`src/rtl/slice_packer.sv`:
```
// Packs a stream of BUS_SIZE slices, slice 0 first, into one wide word and
// holds the finished word under valid/ready until the consumer takes it.
module slice_packer #(
  parameter  int BITS_ENABLES = 2,
  parameter  int BUS_SIZE     = 8,
  localparam int NUM_SLICES   = 2**BITS_ENABLES
) (
  input  logic                           i_clk,
  input  logic                           i_reset,
  input  logic                           i_valid,
  input  logic [BUS_SIZE-1:0]            i_data,
  output logic                           o_ready,
  input  logic                           i_flush,
  output logic [NUM_SLICES*BUS_SIZE-1:0] o_data,
  output logic                           o_valid,
  input  logic                           i_ready,
  output logic [BITS_ENABLES-1:0]        o_count
);

  typedef enum logic {FILL = 1'b0, FULL = 1'b1} state_t;

  localparam logic [BITS_ENABLES-1:0] LAST = BITS_ENABLES'(NUM_SLICES - 1);

  state_t                                  state, state_next;
  logic [NUM_SLICES-1:0][BUS_SIZE-1:0]     slices;
  logic [BITS_ENABLES-1:0]                 count;
  logic                                    accept;

  always_ff @(posedge i_clk) begin
    if (i_reset) state <= FILL;
    else         state <= state_next;
  end

  // Flush overrides the FSM; reset is handled in the state register.
  always_comb begin
    state_next = state;
    o_ready    = 1'b0;
    o_valid    = 1'b0;
    accept     = 1'b0;
    case (state)
      FILL: begin
        o_ready = 1'b1;
        accept  = i_valid && !i_flush;
        if (accept && count == LAST) state_next = FULL;
      end
      FULL: begin
        o_valid = 1'b1;
        if (i_ready) state_next = FILL;
      end
      default: state_next = FILL;
    endcase
    if (i_flush) state_next = FILL;
  end

  // Buffer is never cleared on handoff; new slices overwrite in place.
  always_ff @(posedge i_clk) begin
    if (i_reset || i_flush) begin
      slices <= '0;
      count  <= '0;
    end else if (accept) begin
      slices[count] <= i_data;
      count         <= count + 1'b1;
    end
  end

  assign o_data  = slices;
  assign o_count = count;

endmodule

```
`config.mk`:
```
export PLATFORM = ihp-sg13g2
export DESIGN_NAME = slice_packer
export DESIGN_NICKNAME = d
export VERILOG_FILES = /design/src/rtl/slice_packer.sv
export SDC_FILE = /design/constraint.sdc
export NUM_CORES = 1
export LEC_CHECK = 0
export BUFFER_PORTS_ARGS = -buffer_cell sg13g2_buf_2
export CAP_MARGIN = 15
export CELL_PAD_IN_SITES_DETAIL_PLACEMENT = 1
export CELL_PAD_IN_SITES_GLOBAL_PLACEMENT = 1
export CORE_MARGIN = 30
export CORE_UTILIZATION = 46
export DETAILED_ROUTE_END_ITERATION = 16
export PLACE_DENSITY_LB_ADDON = 0.12
export SLEW_MARGIN = 20
export SYNTH_ARGS = -nofsm -noshare
export SYNTH_HDL_FRONTEND = slang
export SYNTH_SLANG_ARGS = --single-unit
```
`constraint.sdc`:
```
create_clock -name i_clk -period 2.2 [get_ports i_clk]
set_input_delay 0.22 -clock i_clk [delete_from_list [all_inputs] [get_ports i_clk]]
set_output_delay 0.22 -clock i_clk [all_outputs]
set_load 0.05 [all_outputs]
```
==> results.sh, run 1 <==
export IMPL_via_per_inst=5.03
export IMPL_grt_pass1_wl_microns=10000
export IMPL_cts_resized=0
export IMPL_postCtsSetupRepairBufs=0
export IMPL_grt_overflow_total=0
export IMPL_routed_wl_microns=6590
export IMPL_area_growth_pct=28.7
export IMPL_gp_congestion=0.510
export IMPL_fin_setup_tns_ns=0
export IMPL_finalSetupViolCount=0
export IMPL_final_cell_area_sq_mm=0.00374
export IMPL_synth_area_leaders="dfrbpq_1 59%, mux2_1 20%, and2_1 12%, buf_1 1.0%, buf_2 0.94%"
export IMPL_ant_nets=0
export IMPL_crit_slowest_cell="nor4_2"
export IMPL_io_pins=49
export IMPL_die_w_microns=140
export IMPL_cts_buffers=9
export IMPL_cp_num_buf_inv=1
export IMPL_timing_fmax_ghz=0.755
export IMPL_ir_worst_vdd_mv=1.49
export IMPL_row_count=20
export IMPL_whs_ns=0.201
export IMPL_drive_gt1_share_pct=26.2
export IMPL_portBuffers=48
export IMPL_synth_top_area_cell="dfrbpq_1"
export IMPL_clk_path_buf_depth=2
export IMPL_antenna_found_initial=0
export IMPL_hold_path_class="input port to flip-flop"
export IMPL_p_leak_nw=138
export IMPL_maxCapViolCount=0
export IMPL_die_h_microns=140
export IMPL_initial_core_util_pct=48.6
export IMPL_yosys_cell_count_top_type="and2_1"
export IMPL_finalCritPeriodShare_pct=60.2
export IMPL_stdcell_count=229
export IMPL_arrival_ns=1.43
export IMPL_path_max_fanout=8
export IMPL_power_frac_seq_pct=70.5
export IMPL_status="complete, no violations"
export IMPL_core_area_sq_mm=0.00599
export IMPL_internal_power_mw=1.04
export IMPL_wl_metal4_microns=57
export IMPL_syn_avg_cell_area_sq_um=21.9
export IMPL_routed_via_count=1153
export IMPL_path_clk_slew_ns=0.04
export IMPL_fanout_violations=0
export IMPL_place_inst=215
export IMPL_firstDrtPassIters=4
export IMPL_place_area_sq_mm=0.00359
export IMPL_synth_commonest_cells="40 x and2_1, 35 x dfrbpq_1, 32 x mux2_1"
export IMPL_end_kind="flip-flop"
export IMPL_crit_family="simple AND/OR/NAND/NOR gates"
export IMPL_wl_per_cell_microns=28.8
export IMPL_pwr_share_comb_pct=4.7
export IMPL_cp_slowest_stage_delay_ns=0.56
export IMPL_pwr_share_clk_pct=24.8
export IMPL_syn_area_sq_mm=0.00291
export IMPL_num_tap_cells=0
export IMPL_cts_tree="done"
export IMPL_cts_hold_buf=0
export IMPL_power_density_mw_per_mm2=329
export IMPL_synth_ff_type="dfrbpq_1"
export IMPL_h_tree_depth=3
export IMPL_p_sw_share_pct=15.3
export IMPL_wl_metal2_microns=3650
export IMPL_cts_sinks=35
export IMPL_n_antenna_cell=0
export IMPL_grt_usage_pct=4.87
export IMPL_grt_max_degree=9
export IMPL_worstPathRequired_ns=2.31
export IMPL_fin_nets=239
export IMPL_reg2reg_slack_ns=0.88
export IMPL_ys_seq_area_share_pct=59.0
export IMPL_clock_latency_ns=0.22
export IMPL_drv_slew=0
export IMPL_finClkSkew_ns=0.00380
export IMPL_dieArea_sq_mm=0.0195
export IMPL_ctsRootBufferMaster="buf_4"
export IMPL_setup_worst_path_start="o_count[0]$_SDFFE_PP0P_"
export IMPL_ys_types=19
export IMPL_path_cells="inv_1, nor4_2, mux2_1"
export IMPL_min_delay_start="i_ready"
export IMPL_yosysWarningCount=1
export IMPL_rsz0062_at_grt="false"
export IMPL_initialDrtViolationCount=19
export IMPL_maxSlewHeadroom_pct=74.3
export IMPL_ys_seq_elements=35
export IMPL_yosys_area_top_type_share_pct=59.0
export IMPL_p_sw_uw=189
export IMPL_dp_hpwl_microns=5340
export IMPL_fill_cells=393
export IMPL_tightest_slew_ns=0.645
export IMPL_finalCriticalPeriod_ns=1.32
export IMPL_final_hold_viol_count=0
export IMPL_crit_path_start_kind="flip-flop"
export IMPL_r2r_start="o_count[0]$_SDFFE_PP0P_"
export IMPL_drc_errors=0
export IMPL_grt_pass1_vias=1356
export IMPL_worst_setup_path_type="flip-flop to flip-flop"
export IMPL_metal3_wirelength_microns=2880
export IMPL_synth_cells=133
-- worst paths after layout --
kind                             endpoint  cells after the start
setup / recovery  o_data[13]$_SDFFE_PP0P_                      3
hold / removal           state$_SDFF_PP0_                      3
hold reg to reg          state$_SDFF_PP0_                      2
setup reg to reg  o_data[13]$_SDFFE_PP0P_                      3
-- layout by cell type, fill, tap and decap left out, types with 2 or more instances in the layout --
cell type,count
a21oi_1,2
and2_1,40
buf_1,7
buf_2,48
buf_4,9
dfrbpq_1,35
inv_1,8
mux2_1,32
nand4_1,2
nor2_1,2
tiehi,35
-- layer usage --
| layer | part of all wire (%) | global-route usage, % |
|---|---|---|
| Metal5 | 0 | 0 |
| Metal4 | 0.87 | 0.139 |
| Metal3 | 44 | 7.55 |
| Metal2 | 55 | 12.3 |
-- final cells by class --
cell class	instances	area [sq um]	area share [%]
Sequential cell	35	1710	45.8
Inverter	3	16.3	0.436
Clock buffer	9	131	3.49
Tie cell	35	254	6.79
Clock inverter	5	27.2	0.727
Timing Repair Buffer	55	486	13.0
Multi-Input combinational cell	87	1110	29.8
-- logic make-up (layout without fill, tap and decap cells) --
family	count (synthesis)	in the layout	synth area share, %
other	1	35	0.250
buffers and inverters	10	72	2.50
AOI/OAI and AO/OA	3	3	0.936
and+or+nand+nor	51	51	16.9
muxes	32	32	20.0
xor gates and xnor gates	1	1	0.499
DFF	35	35	59.0
-- per-stage QoR --
step | worst slack (ns) | total power, mW | utilization, %
2_1_floorplan | 1.02 | 0.916 | -
3_3_place_gp | 0.909 | 0.934 | 59.9
3_5_place_dp | 0.840 | 0.936 | 59.9
4_1_cts | 0.870 | 1.24 | 62.5
5_1_grt | 0.773 | 1.27 | 62.5
6_report | 0.876 | 1.23 | 62.5
-- flip-flops by register name, indices dropped and copies added (netlist names) --
signal	count
state	1
o_data	32
o_count	2
-- power by group through the flow --
stage	Combinational [mW]	Clock, mW	Sequential, mW
after floorplan	0.0296	0	0.886
after global placement	0.0557	0	0.878
after detailed placement	0.0571	0	0.879
after CTS	0.0573	0.316	0.868
after global routing	0.0636	0.340	0.868
final	0.0580	0.306	0.868
-- worst min-delay path: cells and delay by family --
family / cells / cell delay, ns
buffers and inverters: 1 / 0.05
AO/OA/AOI/OAI: 1 / 0.06
AND/OR/NAND/NOR: 1 / 0.07
Power figures use the tool's default switching activity.
==> run 2, diff against run 1 <==
- CORE_UTILIZATION: 46 -> 38
- clock period: 2.2 -> 1.2 ns (I/O delays scaled with it)
==> run 2 against run 1 <==
  * Sequential power increased by 83%
  * Combinational power rose by 88%
  * Power rose by 85%
  * Cell area rose by 1.5%
  * First-iteration DRC count grew to 3.1 times the previous value
  * Sequential share of layout area is 0.66 points lower
  * Setup slack worse by 0.73 ns
  * Utilization down 12 points
  * Clock-buffer cell count stayed put
  * Via count decreased by 2.1%
  * Cell count is 3.1% higher
  * Sequential cell count stayed put
  * Critical path type unchanged
  * Highest routed layer unchanged
==> results.sh, run 2 (same netlist as run 1, synthesis figures left out) <==
export IMPL_path_max_fanout=5
export IMPL_metal4_usage_pct=0
export IMPL_io_pins=49
export IMPL_path_clk_slew_ns=0.04
export IMPL_rsz0062_at_grt="false"
export IMPL_drive_gt1_share_pct=26.3
export IMPL_portBuffers=48
export IMPL_crit_path_start_kind="flip-flop"
export IMPL_drv_slew=0
export IMPL_final_hold_viol_count=0
export IMPL_multi_input_area_sq_mm=0.00111
export IMPL_grt_pass1_wl_microns=9730
export IMPL_drc_errors=0
export IMPL_grt_pass1_vias=1313
export IMPL_ctsRootBufferMaster="buf_4"
export IMPL_maxCapViolCount=0
export IMPL_wl_per_cell_microns=27.6
export IMPL_grt_overflow_total=0
export IMPL_arrival_ns=1.16
export IMPL_die_w_microns=147
export IMPL_ir_worst_vdd_mv=2.52
export IMPL_tightest_slew_ns=0.188
export IMPL_ff_latch_area_sq_mm=0.00171
export IMPL_busiest_layer="Metal2"
export IMPL_cts_hold_buf=0
export IMPL_fill_cells=511
export IMPL_cts_sinks=35
export IMPL_dieArea_sq_mm=0.0218
export IMPL_grt_usage_pct=4.26
export IMPL_status="complete, no violations"
export IMPL_n_antenna_cell=0
export IMPL_p_leak_nw=233
export IMPL_cts_buffers=9
export IMPL_post_route_worst_setup_slack_ns=0.149
export IMPL_hold_path_class="input port to flip-flop"
export IMPL_worst_setup_path_type="flip-flop to flip-flop"
export IMPL_gp_congestion=0.556
export IMPL_clk_path_buf_depth=2
export IMPL_row_count=23
export IMPL_finalCriticalPeriod_ns=1.05
export IMPL_routed_wl_microns=6510
export IMPL_cts_resized=0
export IMPL_largest_register_ffs=32
export IMPL_die_h_microns=147
export IMPL_clock_latency_ns=0.22
export IMPL_maxSlewHeadroom_pct=92.5
export IMPL_postCtsSetupRepairBufs=0
export IMPL_core_area_sq_mm=0.00755
export IMPL_dp_hpwl_microns=5230
export IMPL_worstPathRequired_ns=1.31
export IMPL_gr_usage_metal2_pct=10.7
export IMPL_initial_core_util_pct=38.5
export IMPL_cts_tree="done"
export IMPL_initialDrtViolationCount=58
export IMPL_fin_nets=246
export IMPL_dp_slack_ns=0.147
export IMPL_finalSetupViolCount=0
export IMPL_h_tree_depth=3
export IMPL_grt_max_degree=9
export IMPL_fanout_violations=0
export IMPL_area_growth_pct=30.6
export IMPL_num_tap_cells=0
export IMPL_reg2reg_slack_ns=0.15
export IMPL_via_per_inst=4.78
export IMPL_grt_use_metal3_pct=6.75
export IMPL_routed_via_count=1129
export IMPL_layout_common_cells="50 x buf_2, 40 x and2_1, 35 x dfrbpq_1, 35 x tiehi, 32 x mux2_1"
export IMPL_final_common_cell="buf_2"
export IMPL_fin_setup_tns_ns=0
export IMPL_timing_fmax_ghz=0.952
export IMPL_whs_ns=0.121
export IMPL_power_density_mw_per_mm2=600
export IMPL_ant_nets=0
export IMPL_end_kind="flip-flop"
export IMPL_antenna_found_initial=0
export IMPL_power_mw=2.28
export IMPL_firstDrtPassIters=4
export IMPL_finalCritPeriodShare_pct=87.5
export IMPL_finClkSkew_ns=0.00596
==> run 2: stage by stage <==
stage               area [sq um]  utilization (%)  cells
floorplan                   3160                -    167
global placement            3640             48.2    222
detailed placement          3640             48.2    222
CTS                         3800             50.3    236
global route                3800             50.3    236
finish                      3800             50.3    236
==> run 2: layout make-up <==
| cell class | count | area share, % |
|---|---|---|
| Clock buffer | 9 | 3.44 |
| Clock inverter | 5 | 0.717 |
| Tie cell | 35 | 6.69 |
| Sequential cell | 35 | 45.2 |
| Timing Repair Buffer | 62 | 14.2 |
| Multi-Input combinational cell | 87 | 29.3 |
| Inverter | 3 | 0.430 |
==> run 2: path summary, 6_finish.rpt <==
path / startpoint / end / depth (start not counted)
max reg2reg: state$_SDFF_PP0_ / o_data[16]$_SDFFE_PP0P_ / 4
min reg2reg: o_data[9]$_SDFFE_PP0P_ / o_data[9]$_SDFFE_PP0P_ / 2
max: state$_SDFF_PP0_ / o_data[16]$_SDFFE_PP0P_ / 4
min: i_reset / o_count[0]$_SDFFE_PP0P_ / 3
==> run 2: metal layers <==
| metal | up-vias | wire, microns |
|---|---|---|
| Metal4 | 0 | 5 |
| Metal5 | - | 0 |
| Metal1 | 640 | - |
| Metal3 | 2 | 2890 |
| Metal2 | 487 | 3610 |
==> run 2: worst max-delay path: stages, from the launching register on <==
cell and delay, ns:
dfrbpq_1 0.22, nor2b_1 0.17, nand4_1 0.19, buf_1 0.19, mux2_1 0.16
==> run 2: where the power goes <==
group | internal (mW) | switching, mW
Combinational | 0.0406 | 0.0684
Sequential | 1.59 | 0.00428
Clock | 0.287 | 0.290
